### src/rtl/gray_pkg.sv
// Shared types and Gray/binary helpers for the Gray-code sequence generator.
// Helpers work on a wide word; callers zero-extend the input and truncate the result to their width.
package gray_pkg;

  localparam int GSG_MAX_W = 32;

  typedef enum logic [1:0] {
    IDLE    = 2'd0,
    PRESENT = 2'd1,
    DONE    = 2'd2
  } gsg_state_t;

  function automatic logic [GSG_MAX_W-1:0] bin2gray(input logic [GSG_MAX_W-1:0] b);
    return b ^ (b >> 1);
  endfunction

  // Prefix XOR from the MSB down; zero-extended upper bits leave the low bits unaffected.
  function automatic logic [GSG_MAX_W-1:0] gray2bin(input logic [GSG_MAX_W-1:0] g);
    logic [GSG_MAX_W-1:0] b;
    b[GSG_MAX_W-1] = g[GSG_MAX_W-1];
    for (int i = GSG_MAX_W - 2; i >= 0; i--) begin
      b[i] = g[i] ^ b[i+1];
    end
    return b;
  endfunction

endpackage

### src/rtl/gray_seq_gen_gray2bin_w.sv
// Combinational Gray-to-binary decoder used on the load path.
// Same bit equations as the downstream decoder: b[W-1]=g[W-1], b[i]=g[i]^b[i+1].
module gray2bin_w #(
  parameter int WIDTH = 4
) (
  input  logic [WIDTH-1:0] g,
  output logic [WIDTH-1:0] b
);

  // Prefix XOR chain from the MSB downward.
  always_comb begin
    b = {WIDTH{1'b0}};
    b[WIDTH-1] = g[WIDTH-1];
    for (int i = WIDTH - 2; i >= 0; i--) begin
      b[i] = g[i] ^ b[i+1];
    end
  end

endmodule

### src/rtl/gray_seq_gen.sv
// Up/down Gray-code sequence generator with a registered valid/ready output.
// The count steps once per accepted word; load takes a Gray start point; wrap or saturate at terminal.
module gray_seq_gen
  import gray_pkg::*;
#(
  parameter int WIDTH = 4,
  parameter bit WRAP  = 1'b1
) (
  input  logic             clk,
  input  logic             rst,
  input  logic             en,
  input  logic             up,
  input  logic             load,
  input  logic [WIDTH-1:0] load_gray,
  output logic [WIDTH-1:0] g_out,
  output logic             g_valid,
  input  logic             g_ready,
  output logic             tc
);

  localparam logic [WIDTH-1:0] ZERO_C = {WIDTH{1'b0}};
  localparam logic [WIDTH-1:0] ONES_C = {WIDTH{1'b1}};
  localparam logic [WIDTH-1:0] ONE_C  = {{(WIDTH-1){1'b0}}, 1'b1};

  gsg_state_t       state_r;
  logic [WIDTH-1:0] cnt_r;
  logic [WIDTH-1:0] g_out_r;
  logic             g_valid_r;
  logic             tc_r;

  logic [WIDTH-1:0] load_bin_s;
  logic [WIDTH-1:0] step_bin_s;
  logic [WIDTH-1:0] step_gray_s;
  logic             xfer_s;
  logic             terminal_s;

  gray2bin_w #(.WIDTH(WIDTH)) u_load_dec (
    .g (load_gray),
    .b (load_bin_s)
  );

  // Transfer detect, terminal test on the word being presented, and next count/Gray word.
  always_comb begin
    xfer_s      = g_valid_r & g_ready;
    terminal_s  = up ? (cnt_r == ONES_C) : (cnt_r == ZERO_C);
    step_bin_s  = up ? (cnt_r + ONE_C) : (cnt_r - ONE_C);
    step_gray_s = WIDTH'(bin2gray(GSG_MAX_W'(step_bin_s)));
  end

  // Sequencer: count, Gray word, valid and terminal pulse all registered together.
  always_ff @(posedge clk) begin
    if (rst) begin
      state_r   <= IDLE;
      cnt_r     <= ZERO_C;
      g_out_r   <= ZERO_C;
      g_valid_r <= 1'b0;
      tc_r      <= 1'b0;
    end else begin
      // A transfer coincident with load still counts toward tc.
      tc_r <= xfer_s & terminal_s;
      if (load) begin
        cnt_r     <= load_bin_s;
        g_out_r   <= load_gray;
        state_r   <= IDLE;
        g_valid_r <= 1'b0;
      end else begin
        case (state_r)
          IDLE: begin
            if (en) begin
              state_r   <= PRESENT;
              g_valid_r <= 1'b1;
            end else begin
              state_r   <= IDLE;
              g_valid_r <= 1'b0;
            end
          end
          PRESENT: begin
            if (xfer_s) begin
              if (terminal_s && (WRAP == 1'b0)) begin
                state_r   <= DONE;
                g_valid_r <= 1'b0;
              end else begin
                cnt_r     <= step_bin_s;
                g_out_r   <= step_gray_s;
                state_r   <= en ? PRESENT : IDLE;
                g_valid_r <= en;
              end
            end else begin
              // Word stays on the bus until accepted, regardless of en.
              state_r   <= PRESENT;
              g_valid_r <= 1'b1;
            end
          end
          DONE: begin
            state_r   <= DONE;
            g_valid_r <= 1'b0;
          end
          default: begin
            state_r   <= IDLE;
            g_valid_r <= 1'b0;
          end
        endcase
      end
    end
  end

  assign g_out   = g_out_r;
  assign g_valid = g_valid_r;
  assign tc      = tc_r;

endmodule

### config.mk
export PLATFORM = ihp-sg13g2
export DESIGN_NAME = gray_seq_gen
export DESIGN_NICKNAME = d
export VERILOG_FILES = /design/src/rtl/gray_pkg.sv /design/src/rtl/gray_seq_gen_gray2bin_w.sv /design/src/rtl/gray_seq_gen.sv
export SDC_FILE = /design/constraint.sdc
export NUM_CORES = 1
export LEC_CHECK = 0
export CAP_MARGIN = 20
export CORE_AREA = 22 22 85 88
export CTS_CLUSTER_DIAMETER = 120
export DETAILED_ROUTE_END_ITERATION = 16
export DIE_AREA = 0 0 107 110
export DONT_BUFFER_PORTS = 1
export GPL_ROUTABILITY_DRIVEN = 0
export HOLD_SLACK_MARGIN = 0.15
export PLACE_DENSITY = 0.53
export SLEW_MARGIN = 10
export SYNTH_ARGS = -nofsm -noshare
export SYNTH_HDL_FRONTEND = slang
export SYNTH_SLANG_ARGS = --single-unit
export TNS_END_PERCENT = 10
### constraint.sdc
create_clock -name clk -period 1.5 [get_ports clk]
set_input_delay 0.075 -clock clk [delete_from_list [all_inputs] [get_ports clk]]
set_output_delay 0.075 -clock clk [all_outputs]
set_load 0.01 [all_outputs]
-- Word-level counts from Yosys, hierarchy flattened
Index checks and enable logic that the tools add are counted.
- bits in registers: 12
- output and inout bits: 6
- logic and storage cells: 36
- bitwise logic cells: 6
- add/subtract/negate cells: 2
- muxes and demuxes: 14
- equality and inequality tests: 3
- reductions and logical operators: 6
- operators by type and width (kind ; number):
    4-bit two-way mux ; 7
    2-bit one-hot mux with 3 select lines ; 1
    4-bit by 1-bit adder with 4-bit output, second input constant ; 1
    4-bit == test, second input constant ; 1
    4-bit zero test ; 1
    1-bit two-way mux ; 4
    2-bit nonzero test ; 2
    4-bit by 1-bit subtractor with 4-bit output, second input constant ; 1
    4-bit by 3-bit XOR with 4-bit output ; 1
    1-bit XOR ; 3
    1-bit AND ; 2
    2-bit by 1-bit == test with 1-bit output, second input constant ; 1
    2-bit == test, second input constant ; 1
    2-bit zero test ; 1
    2-bit two-way mux ; 1
    1-bit one-hot mux with 2 select lines ; 1
    2-bit AND reduction ; 1
    2-bit OR reduction ; 1

-- Logic depth before layout (Yosys ltp)
Gate-level depths: netlist of the first run.
- depth after elaboration: 6
- depth in mapped cells: 5
- depth with buffers taken out: 4

-- Hierarchy
A second synthesis of the first run with hierarchy kept.
- cells, all modules: 86
- area total of the unflattened synthesis: 1324.5 um^2
- by module, submodules not included (module ; cells each ; instances ; area each (um^2) ; sequential area each (um^2)):
    gray_seq_gen ; 81 ; 1 ; 1259.2 ; 587.9
    gray2bin_w ; 5 ; 1 ; 65.3 ; 0.0

-- Worst setup path before layout of the first run
No wires, ideal clock.
- path type: reg-to-reg
- start point: register cnt_r[0]
- end point: register cnt_r[3]
- period minus slack after synthesis: 0.784 ns
- data arrival time: 0.659 ns
- setup time: 0.126 ns
- slack: 0.716 ns
- stages on the path, launching flop included: 6
- cells stage by stage: dfrbpq_1 > buf_8 > or4_1 > nand2_1 > a21oi_1 > nand3b_1
- word-level cells in the longest chain between the ends: 5
- ends and longest elaborated chain (item ; RTL line ; RTL):
    start: declaration ; gray_seq_gen.sv:26 ; logic [WIDTH-1:0] cnt_r;
    start signal: assignment ; gray_seq_gen.sv:62 ; cnt_r <= load_bin_s;
    start signal: assignment ; gray_seq_gen.sv:83 ; cnt_r <= step_bin_s;
    4-bit by 1-bit subtractor with 4-bit output / 4-bit by 1-bit adder with 4-bit output (equally long branches) ; gray_seq_gen.sv:46 ; step_bin_s = up ? (cnt_r + ONE_C) : (cnt_r - ONE_C);
    4-bit two-way mux * ; gray_seq_gen.sv:46 ;
    4-bit two-way mux * ; gray_seq_gen.sv:78 ; if (xfer_s) begin
    4-bit two-way mux * ; gray_seq_gen.sv:67 ; case (state_r)
    4-bit two-way mux * ; gray_seq_gen.sv:61 ; if (load) begin
Mark *: on every way between the ends. The rest lies on a longest branch, timed or not. The select of a mux whose other input is x is not followed.
A chain may end at the register's enable or synchronous reset.

-- Worst setup path after layout of the first run
- start point: register cnt_r[0]
- end point: register tc_r, in the netlist tc
- word-level cells in the longest chain between the ends: 3
- ends and longest elaborated chain (item ; RTL line ; RTL):
    4-bit == test / 4-bit zero test (equally long branches) ; gray_seq_gen.sv:45 ; terminal_s = up ? (cnt_r == ONES_C) : (cnt_r == ZERO_C);
    1-bit two-way mux * ; gray_seq_gen.sv:45 ;
    1-bit AND * ; gray_seq_gen.sv:60 ; tc_r <= xfer_s & terminal_s;
    end signal: assignment ; gray_seq_gen.sv:60 ;
    end: declaration ; gray_seq_gen.sv:29 ; logic tc_r;
Mark *: on every way between the ends. The rest lies on a longest branch, timed or not.

==> summary by stage, run 1 <==
Timing
At the pin with the least slew margin, the transition time is around 0.23 ns. Setup violations remaining at the end of the flow were counted as 0. The number of pins exceeding their max-slew limit in the final report was 0. The setup slack of the critical path after layout is ~0.22 ns.

The max-fanout violation count is 0. Across all hold checks on the routed design, the worst slack comes to approximately 0.18 ns. The total count of hold-check failures in the final report is 0.

Setup repair after global routing left no endpoint under its margin. The normalized max-slew margin is between 90% and 100%. The worst path needs ~1.3 ns of the cycle, external delays included. The clock arrives with 0.000130 ns of skew. The highest clock rate is 779 MHz.

The part of the cycle the worst path needs is between 80% and 90%. For the final routed database, the setup TNS stands at 0 ns.

Detailed routing
The number of iterations in the first detailed-routing pass is 4. The detailed router's first-iteration violation count is 62. For this run, design rule violations remaining after detail routing come to 0. After detailed routing, the number of vias per cell comes to around 5.8. The aggregate routed wire length is between 2000 and 3000 microns.

The total number of vias is approximately 680. The count of antenna-violating nets left after detailed routing is 0. Dividing the detail-routed wire length by the instance count gives 23.4 microns.

Pwr
The highest ir drop seen on vdd is 0.00226 V. In this run the static leakage power is approximately 150 nW. The power density over the cells is about 380 nW/um^2.

Setup path
The startpoint of the lowest-slack register-to-register path is cnt_r[0]. The worst path required time is between 1.5 and 2 ns. Together, buffers and inverters on the worst path number 2.

Walking the worst path, the cells encountered are buf_1 -> or4_1 -> mux2_1 -> nor3_2 -> dlygate4sd3_1. STA classifies the critical path endpoint as a flip-flop. In this run the register-to-register setup slack is about 0.22 ns. The stage delay of the slowest cell on the critical path is between 0.3 and 0.4 ns.

The kind of start point of the critical path is a flip-flop. The worst reg2reg path depth is 5. The worst register-to-register path ends at tc.

The biggest fanout along the worst timing path is 7. The classification of the worst setup path is reg2reg. On the critical path the largest part of the delay comes from buffers and inverters. The largest individual stage delay along the critical path comes from the cell dlygate4sd3_1. The arrival time at the worst endpoint is between 1 and 1.5 ns.

Yosys
Synthesis inferred 11 register bits. For this run, the register share of the synthesized area comes to just under 40%. The primary flip-flop cell chosen by synthesis mapping is dfrbpq_1. The count of cell types in the netlist is 29. The synthesized area per cell is roughly 15 sq um.

Synthesis produced 91 cells. After synthesis the cells add up to 1390 sq um. For this run, the number of Yosys warnings is 1.

Clocking
The cell sitting at the root of the clock tree is a buf_2. The H-tree depth is 1. After clock tree synthesis, the repair step resized 0 gates.

The number of clock sinks is 11. TritonCTS built the clock tree. The number of buffers added by the clock tree synthesis step is 3. The clock edge transition at the registers on the reported setup and hold paths is 0.07 ns. Clock latency on the worst-skew pair, taken at its later pin, is ~0.17 ns. The clock passes through at most 2 buffers.

Floorplan
In this run the standard cell core region covers 4040 sq um. The die footprint is roughly 12000 sq um. The tap cell count is 0. 16 I/O pins were placed.

The placement row count is 17. The vertical die dimension is roughly 110 microns. The width of the die is 107 microns.

For this configuration, the core starts out at a cell density of 34.4%.

Final layout
The finished layout cell area is about 1700 sq um. The layout has approximately 270 filler cells. The post-route netlist has between 6 and 7% of its cells at a drive strength greater than 1.

The number of antenna diodes in the final layout is 0. The sequential cell area in the final layout is 539 sq um. The layout overhead on the synthesized area is 19.5%.

The area used by multi-input combinational logic is just over 700 sq um. The number of nets at the end of the flow is about 130.

Global route
The first global-routing pass estimated ~4100 microns of wire. The number of global-route vias before repair is slightly below 700. For this run the aggregate overflow at the end of global routing stands at 0. Entering global routing, the biggest net connects 16 pins.

Global routing used under 10% of the available tracks. The number of antenna violations at the first check in global routing is 0.

Placed design
The total of buffers placed on input and output ports is 0. Once detailed placement completed, the half-perimeter wirelength came to about 1800 microns. The worst setup slack before clock tree synthesis is between 0.6 and 0.7 ns.

The instance area after placement is 1380 sq um.

Outcome
The run finished with clean final reports.

Worst hold path
The min-delay analysis places its worst path in the category in2reg. The hold-critical path endpoint is cnt_r[1]. The worst hold path stage count is 4. The startpoint identified for the worst hold timing path is up.

Run
Across the run, the number of max-cap violations was 0.
[how the worst max path moves through the flow]
stage | from | to | cells after the start
finish | cnt_r[0] | tc | 5
global route | cnt_r[0] | tc | 5
CTS | load_gray[0] | cnt_r[0] | 6
detailed placement | cnt_r[0] | cnt_r[3] | 5
global placement | cnt_r[0] | cnt_r[3] | 5
floorplan | cnt_r[0] | cnt_r[3] | 5
[per-stage QoR]
stage	instances	utilization, %	total power, mW
finish	117	41.1	0.624
global placement	96	34.1	0.491
global route	117	41.1	0.646
detailed placement	96	34.1	0.491
CTS	113	40.1	0.622
floorplan	101	-	0.497
[cell usage after synthesis (3+ instances only)]
library cell  number  area (sq um)
nor4_1             4          43.5
nor3_1             8          72.6
buf_8              3          70.8
dfrbpq_1          11           539
a22oi_1            3          32.5
nand3b_1           6          76.2
nand3_1            3          27.2
nand2_1            6          43.5
o21ai_1            4          36.3
xor2_1             5          72.6
a21oi_1            8          72.6
buf_1              3          21.8
inv_1              4          21.8
[power breakdown]
part / total [mW] / internal (mW) / switching, mW
Sequential: 0.423 / 0.410 / 0.0127
Combinational: 0.0907 / 0.0496 / 0.0411
Clock: 0.110 / 0.0422 / 0.0681
[sequential cells by signal, summed over array words and instances (netlist names)]
name / count
g_valid: 1
state_r: 2
g_out: 3
tc: 1
cnt_r: 4
[cell families after synthesis]
family | synth area share, %
AND/OR/NAND/NOR | 31.3
AO/OA/AOI/OAI | 12.0
flip-flops | 38.8
buffers and inverters | 8.75
XOR/XNOR | 7.31
multiplexers | 1.31
other | 0.522
[layer usage]
metal / GRT usage, % / vias to the layer above / wire length [microns]
Metal5: 0 / - / 0
Metal4: 0 / 0 / 58
Metal3: 4.55 / 12 / 1040
Metal2: 8.91 / 296 / 1650
Metal1: - / 371 / -
[layout by cell type (no fill, tap or decap)]
cell type and n:
buf_2 3, or2_2 1, dlygate4sd3_1 14, nor2b_1 1
nor2b_2 1, nand2_1 6, dfrbpq_1 11, and2_1 2
a21oi_1 8, nor4_1 4, o21ai_1 4, nor3_2 1
or3_1 2, nor3_1 8, nand3b_1 6, inv_2 1
or4_1 1, mux2_1 1, xnor2_1 2, nand4_1 2
nand2_2 1, nand3_1 3, inv_1 5, nor2_1 2
a22oi_1 3, a21o_1 2, tiehi 11, xor2_1 5
nand2b_1 2, buf_1 4
[timing repair]
action | 4_1_cts | 5_1_grt
setup buffers | 0 | 0
hold endpoints to repair | 11 | 1
hold buffers | 13 | 2
setup endpoints to repair | 0 | 1
[area by class of cell]
| type | instances | share of cell area, % |
|---|---|---|
| clock buffer | 3 | 1.64 |
| clock inverter | 1 | 0.328 |
| inverter | 5 | 1.75 |
| multi-input combinational | 68 | 43.5 |
| sequential | 11 | 32.5 |
| tie | 11 | 4.81 |
| timing repair buffer | 18 | 15.5 |
[tightest hold or removal path, stage by stage]
cell	delay, ns
xor2_1	0.06
nor3_1	0.05
xnor2_1	0.08
a21oi_1	0.06
Note: power is estimated with default switching activity, not from simulation.
==> run 2: changes to the inputs <==
Settings changed: CELL_PAD_IN_SITES_DETAIL_PLACEMENT set to 0, CELL_PAD_IN_SITES_GLOBAL_PLACEMENT set to 1, PLACE_DENSITY 0.53 to 0.64.
==> run 2 against run 1 <==
Against the previous run:
- via count is 2.8% higher
- fmax fell by 13%
- clock power hardly changed
- core utilization down 0.13 points
- die area stayed put
- worst setup slack got worse by 0.19 ns
- count of clock-buffer cells in the layout did not move
- critical path type is now in2reg
==> summary by stage, run 2 (same netlist as run 1, synthesis figures left out) <==
Setup path
The arrival time at the worst endpoint is 1.53 ns (was 1.34 ns). The worst path required time is 1.56 ns (about the same). The classification of the worst setup path is in2reg (was reg2reg). Cell-by-cell listing of the critical path: dlygate4sd3_1 -> nand3b_1 -> a21oi_1 -> dlygate4sd3_1 -> nor4_2 -> dlygate4sd3_1 (was buf_1 -> or4_1 -> mux2_1 -> nor3_2 -> dlygate4sd3_1). The setup slack of the worst register-to-register path is 0.30 ns (was 0.22 ns).

The cell type of the slowest stage on the worst timing path is dlygate4sd3_1 (unchanged). The stage delay of the slowest cell on the critical path was 0.41 ns (was 0.38 ns). Counting stages on the worst path, the most repeated cell is dlygate4sd3_1. The element type at the critical path end is a flip-flop (unchanged). The kind of start point of the critical path is an input pin (was flip-flop). The biggest fanout along the worst timing path is 4 (was 7).

Global route
The routing usage on Metal2 came to 9.27% (was 8.91%). The most congested layer reported by global routing is Metal2 (unchanged). The Metal3 global-route usage is 4.97% (was 4.55%). The largest net degree at the start of global routing is 16 (unchanged). The number of global-route vias before repair was 671 (was 675).

The number of antenna violations at the first check in global routing was 0 (unchanged). The global-route wire length before repair is 4290 microns (was 4090 microns). The Metal4 usage is 0% (unchanged). The overall routing resource usage came to 3.44% (was 3.24%).

The final global-route overflow total came to 0 (unchanged).

Detailed routing
The total number of vias is 698 (was 679). The vias per cell is 6.02 (was 5.80). The number of iterations in the first detailed-routing pass is 4 (unchanged). The total Metal4 wirelength after detailed routing is 65 microns (was 58 microns). The detailed-route DRC error count is 0 (unchanged).

The routed wire length per instance is 24.2 microns (was 23.4 microns). The detailed router's first-iteration violation count is 34 (was 62). The Metal2 wire length is 1600 microns (was 1650 microns). The total Metal3 wirelength after detailed routing is 1130 microns (was 1040 microns). The count of antenna-violating nets left after detailed routing is 0 (unchanged). The aggregate routed wire length is 2800 microns (was 2740 microns).

Timing
The worst setup skew after layout was 0.00430 ns (was 0.000130 ns). The part of the cycle the worst path needs is 98.4% (was 85.6%). The normalized max-slew margin is 89.0% (was 90.9%). The time the final worst path needs with I/O delays and setup is 1.48 ns (was 1.28 ns). The total count of hold-check failures in the final report is 0 (unchanged).

The transition time at the pin with the least slew margin is 0.275 ns (was 0.228 ns). Setup repair after global routing missed its margin: false (unchanged). The highest clock rate was 677 MHz (was 779 MHz). The summed negative setup slack over all endpoints was 0 ns (unchanged). The setup slack of the critical path after layout is 0.0233 ns (was 0.216 ns). The max-fanout violation count is 0 (unchanged). The final-layout worst hold slack is 0.166 ns (was 0.180 ns).

The count of final setup violators is 0 (unchanged). The number of pins exceeding their max-slew limit in the final report is 0 (unchanged).

Final layout
The finished layout cell area is 1650 sq um (was 1660 sq um). The number of nets at the end of the flow came to 127 (was 128). The layout overhead on the synthesized area is 19.1% (was 19.5%). The flip-flop count of the largest register, all copies and words added is 4 (unchanged).

The final cell utilization of the core is 41.0% (was 41.1%). The number of antenna repair diodes was 0 (unchanged). The number of cells in the finished layout apart from fillers is 116 (was 117).

The share of final-layout standard cells stronger than drive strength 1 is 7.76% (was 6.84%). Most frequent cells in the layout: dlygate4sd3_1, dfrbpq_1, tiehi (unchanged). The commonest non-fill, non-tap cell in the layout is dlygate4sd3_1 (unchanged). The register bank with the most flops is cnt_r (unchanged).

Worst hold path
The class of the tightest hold or removal check is in2reg (unchanged).

Clocking
The maximum clock insertion buffer count is 2 (unchanged). The buffer count from post-CTS setup fixing is 0 (unchanged). The number of clock sinks is 11 (unchanged). The number of buffers added by the clock tree synthesis step is 3 (unchanged).

The H-tree depth is 1 (unchanged). The clock edge transition at the registers on the reported setup and hold paths was 0.07 ns (about the same). The buffer cell driving the clock tree root was buf_2 (unchanged). The insertion delay to the later sink of the worst-skew pair is 0.17 ns (about the same).

The TritonCTS clock tree is built (unchanged).

Pwr
The share of power burned in the clock network is 17.4% (was 17.7%). The internal power contribution is 503 uW (was 502 uW). The overall power is 626 uW (was 624 uW). The switching power total is 123 uW (was 122 uW). The power density over the cells is 378 nW/um^2 (was 376 nW/um^2). The logic gate share of total power is 14.7% (was 14.5%). The switching fraction of total power came to 19.6% (was 19.5%). The static leakage was 152 nW (was 154 nW). The highest ir drop seen on vdd is 0.00340 V (was 0.00226 V).

The power share of the sequential group is 67.9% (was 67.8%).

Placed design
The instance area after placement is 1380 sq um (unchanged). The detailed placer's ending HPWL is 2000 microns (was 1850 microns). The worst setup slack before clock tree synthesis is 0.633 ns (was 0.608 ns). The total of buffers placed on input and output ports was 0 (unchanged).

The number of cells after detailed placement is 96 (unchanged).

Floorplan
The die footprint was 11800 sq um (unchanged). The placement row count is 17 (unchanged). The width of the die is 107 microns (unchanged).

The initial core utilization came to 34.4% (unchanged). The number of top-level design ports came to 16 (unchanged). The vertical die dimension is 110 microns (unchanged). The core footprint was 4040 sq um (unchanged).

The tap cell count is 0 (unchanged).

Run
The number of max-cap violations came to 0 (unchanged).

Outcome
Run status: completed (unchanged).
-- run 2: layout make-up --
| cell class | instances | area, sq um |
|---|---|---|
| multi-input combinational | 68 | 733 |
| inverter | 5 | 29.0 |
| clock inverter | 1 | 5.44 |
| tie | 11 | 79.8 |
| sequential | 11 | 539 |
| fill | 276 | 2390 |
| timing repair buffer | 17 | 241 |
| clock buffer | 3 | 27.2 |
-- run 2: worst max-delay path: cells and delay by family --
family,cells,cell delay [ns]
AOI/OAI and AO/OA,1,0.05
buffers and inverters,3,1.19
and+or+nand+nor,2,0.22
-- run 2: repair_timing --
item                       4_1_cts  5_1_grt
hold endpoints to repair        11        0
resized for setup                0        1
hold buffers                    13        0
setup endpoints to repair        0        1
-- run 2: power groups by stage --
stage	Combinational [mW]	Clock, mW	Sequential, mW
CTS	0.0872	0.114	0.425
finish	0.0917	0.109	0.425
global route	0.101	0.124	0.426
global placement	0.0595	0	0.433
detailed placement	0.0599	0	0.433
floorplan	0.0712	0	0.426
-- run 2: path summary, 6_finish.rpt --
kind | end | depth (start not counted) | start
setup / recovery | cnt_r[0] | 6 | load_gray[0]
hold / removal | cnt_r[2] | 4 | up
setup reg to reg | tc | 4 | cnt_r[1]
hold reg to reg | state_r[1] | 1 | state_r[0]
-- run 2: layer usage --
| metal | part of all wire (%) | vias up |
|---|---|---|
| Metal1 | - | 368 |
| Metal3 | 40 | 17 |
| Metal5 | 0 | - |
| Metal4 | 2.3 | 0 |
| Metal2 | 57 | 313 |
==> run 3: changes to the inputs <==
Settings changed: CORE_AREA 22 22 85 88 to 20 20 83 86, DIE_AREA 0 0 107 110 to 0 0 103 106.
==> run 3 against run 2 <==
Against the previous run:
- fmax grew 1.7%
- worst setup slack better by 0.024 ns
- clock skew is 0.0034 ns lower
- clock power hardly changed
- wire length decreased by 6.2%
- via count shrank 5.9%
- register-to-register slack lost 0.06 ns
- critical path type unchanged
- highest routed layer unchanged
==> summary by stage, run 3 (same netlist as run 1, synthesis figures left out) <==
Outcome
Run status: completed (unchanged).

Clocking
The clock edge transition at the registers on the reported setup and hold paths is 0.07 ns (about the same). The number of buffers added by the clock tree synthesis step is 3 (unchanged). The TritonCTS clock tree is built (unchanged). The buffer cell driving the clock tree root is buf_2 (unchanged).

The H-tree depth came to 1 (unchanged). The insertion delay to the later sink of the worst-skew pair is 0.17 ns (about the same). The maximum clock insertion buffer count is 2 (unchanged). The number of clock sinks is 11 (unchanged).

Placed design
The detailed placer's ending HPWL came to 1810 microns (was 2000 microns). The number of cells after detailed placement was 96 (unchanged). The total of buffers placed on input and output ports is 0 (unchanged).

Timing
The highest clock rate is 688 MHz (was 677 MHz). The count of final setup violators is 0 (unchanged). The time the final worst path needs with I/O delays and setup is 1.45 ns (was 1.48 ns). Setup repair after global routing missed its margin: false (unchanged). The summed negative setup slack over all endpoints came to 0 ns (unchanged).

The max-fanout violation count was 0 (unchanged). The worst setup skew after layout came to 0.000932 ns (was 0.00430 ns). The transition time at the pin with the least slew margin was 0.230 ns (was 0.275 ns). The total count of hold-check failures in the final report came to 0 (unchanged). The number of pins exceeding their max-slew limit in the final report is 0 (unchanged). The normalized max-slew margin is 90.8% (was 89.0%). The part of the cycle the worst path needs came to 96.8% (was 98.4%).

Final layout
The layout overhead on the synthesized area came to 19.1% (unchanged). The sequential cell area in the final layout is 539 sq um (unchanged). The area used by multi-input combinational logic is 733 sq um (unchanged). The register bank with the most flops is cnt_r (unchanged).

The number of antenna repair diodes was 0 (unchanged). The flip-flop count of the largest register, all copies and words added came to 4 (unchanged). The filler cell count in the final layout is 248 (was 276).

The commonest non-fill, non-tap cell in the layout is dlygate4sd3_1 (unchanged). The number of cells in the finished layout apart from fillers is 116 (unchanged). The share of final-layout standard cells stronger than drive strength 1 is 7.76% (unchanged). Most frequent cells in the layout: dlygate4sd3_1, dfrbpq_1, tiehi (unchanged). The number of nets at the end of the flow is 127 (unchanged).

Detailed routing
The routed wire length per instance is 22.7 microns (was 24.2 microns). The total number of vias is 657 (was 698). The total Metal3 wirelength after detailed routing was 1270 microns (was 1130 microns). The detailed-route DRC error count is 0 (unchanged).

The count of antenna-violating nets left after detailed routing was 0 (unchanged). The Metal2 wire length is 1280 microns (was 1600 microns). The aggregate routed wire length is 2630 microns (was 2800 microns). The number of iterations in the first detailed-routing pass is 4 (unchanged).

The total Metal4 wirelength after detailed routing came to 73 microns (was 65 microns). The vias per cell is 5.66 (was 6.02). The detailed router's first-iteration violation count was 38 (was 34).

Setup path
The launch point of the critical path is load_gray[0] (unchanged). The element type at the critical path end is a flip-flop (unchanged). The worst path required time was 1.56 ns (about the same). The reg-to-reg critical path endpoint is tc (unchanged). The startpoint of the lowest-slack register-to-register path is cnt_r[0] (was cnt_r[1]). The capturing instance or port of the critical path is cnt_r[0] (unchanged). The setup slack of the worst register-to-register path came to 0.24 ns (was 0.30 ns). The worst reg2reg path depth is 5 (was 4).

The classification of the worst setup path is in2reg (unchanged). The kind of start point of the critical path is an input pin (unchanged). The arrival time at the worst endpoint came to 1.51 ns (was 1.53 ns).

The biggest fanout along the worst timing path was 4 (unchanged).

Pwr
The power density over the cells is 376 nW/um^2 (was 378 nW/um^2). The static leakage was 137 nW (was 152 nW). The highest ir drop seen on vdd came to 0.00239 V (was 0.00340 V).

Floorplan
The placement row count is 16 (was 17). The width of the die was 103 microns (was 107 microns). The die footprint is 10900 sq um (was 11800 sq um). The core footprint is 3770 sq um (was 4040 sq um).

The tap cell count is 0 (unchanged). The initial core utilization came to 36.8% (was 34.4%). The vertical die dimension is 106 microns (was 110 microns). The number of top-level design ports is 16 (unchanged).

Global route
The global-route wire length before repair is 4150 microns (was 4290 microns). The overall routing resource usage was 3.51% (was 3.44%). The number of global-route vias before repair is 645 (was 671). The final global-route overflow total is 0 (unchanged). The number of antenna violations at the first check in global routing is 0 (unchanged). The largest net degree at the start of global routing was 16 (unchanged).

Worst hold path
The source of the worst hold timing path is up (unchanged). The class of the tightest hold or removal check is in2reg (unchanged).

Run
The number of max-cap violations is 0 (unchanged).
## run 3: cell counts in the layout (fill, tap and decap cells not counted)
No cell type changed its count.
## run 3: critical path, cell delays in order
cell           delay, ns
dlygate4sd3_1       0.38
nand3b_1            0.09
a21oi_1             0.05
dlygate4sd3_1       0.40
nor4_2              0.12
dlygate4sd3_1       0.39
## run 3: through the flow
stage	hold WS (ns)	util, %	cell area (sq um)	setup slack (ns)	power, mW
CTS	0.166	43.0	1620	0.0583	0.627
detailed placement	0.138	36.5	1380	0.606	0.491
finish	0.175	43.8	1650	0.0474	0.623
global route	0.186	43.8	1650	0.0168	0.650
global placement	0.139	36.5	1380	0.624	0.491
floorplan	0.185	-	1460	0.716	0.497
## run 3: metal layers
metal | GRT usage (%) | vias up | part of all wire (%)
Metal2 | 8.92 | 275 | 49
Metal3 | 5.60 | 14 | 48
Metal4 | 0 | 0 | 2.8
Metal1 | - | 368 | -
Metal5 | 0 | - | 0
## run 3: worst min-delay path by stage
stage          endpoint  slack [ns]  depth (start not counted)
2_1_floorplan  g_out[0]        0.18                          2
3_3_place_gp   g_out[0]        0.14                          1
3_5_place_dp   g_out[0]        0.14                          1
4_1_cts        cnt_r[2]        0.17                          4
5_1_grt        cnt_r[2]        0.19                          4
6_report       cnt_r[2]        0.17                          4
## run 3: final cells by class
cell class              instances  area share (%)
tie cells                      11            4.82
clock inverters                 1           0.329
repair buffers                 17            14.6
inverters                       5            1.75
flip-flops and latches         11            32.6
clock buffers                   3            1.64
multi-input cells              68            44.3
## run 3: power breakdown
| part | total [mW] | switching [mW] | internal, mW |
|---|---|---|---|
| clock network | 0.108 | 0.0660 | 0.0421 |
| registers | 0.423 | 0.0124 | 0.411 |
| logic | 0.0913 | 0.0416 | 0.0497 |
| total | 0.623 | 0.120 | 0.503 |
## run 3: repair_timing
action                                  in CTS  in global routing
hold buffers                                13                  0
endpoints found under the setup margin       0                  1
setup buffers                                0                  0
resized for setup                            0                  1
endpoints found under the hold margin       11                  0
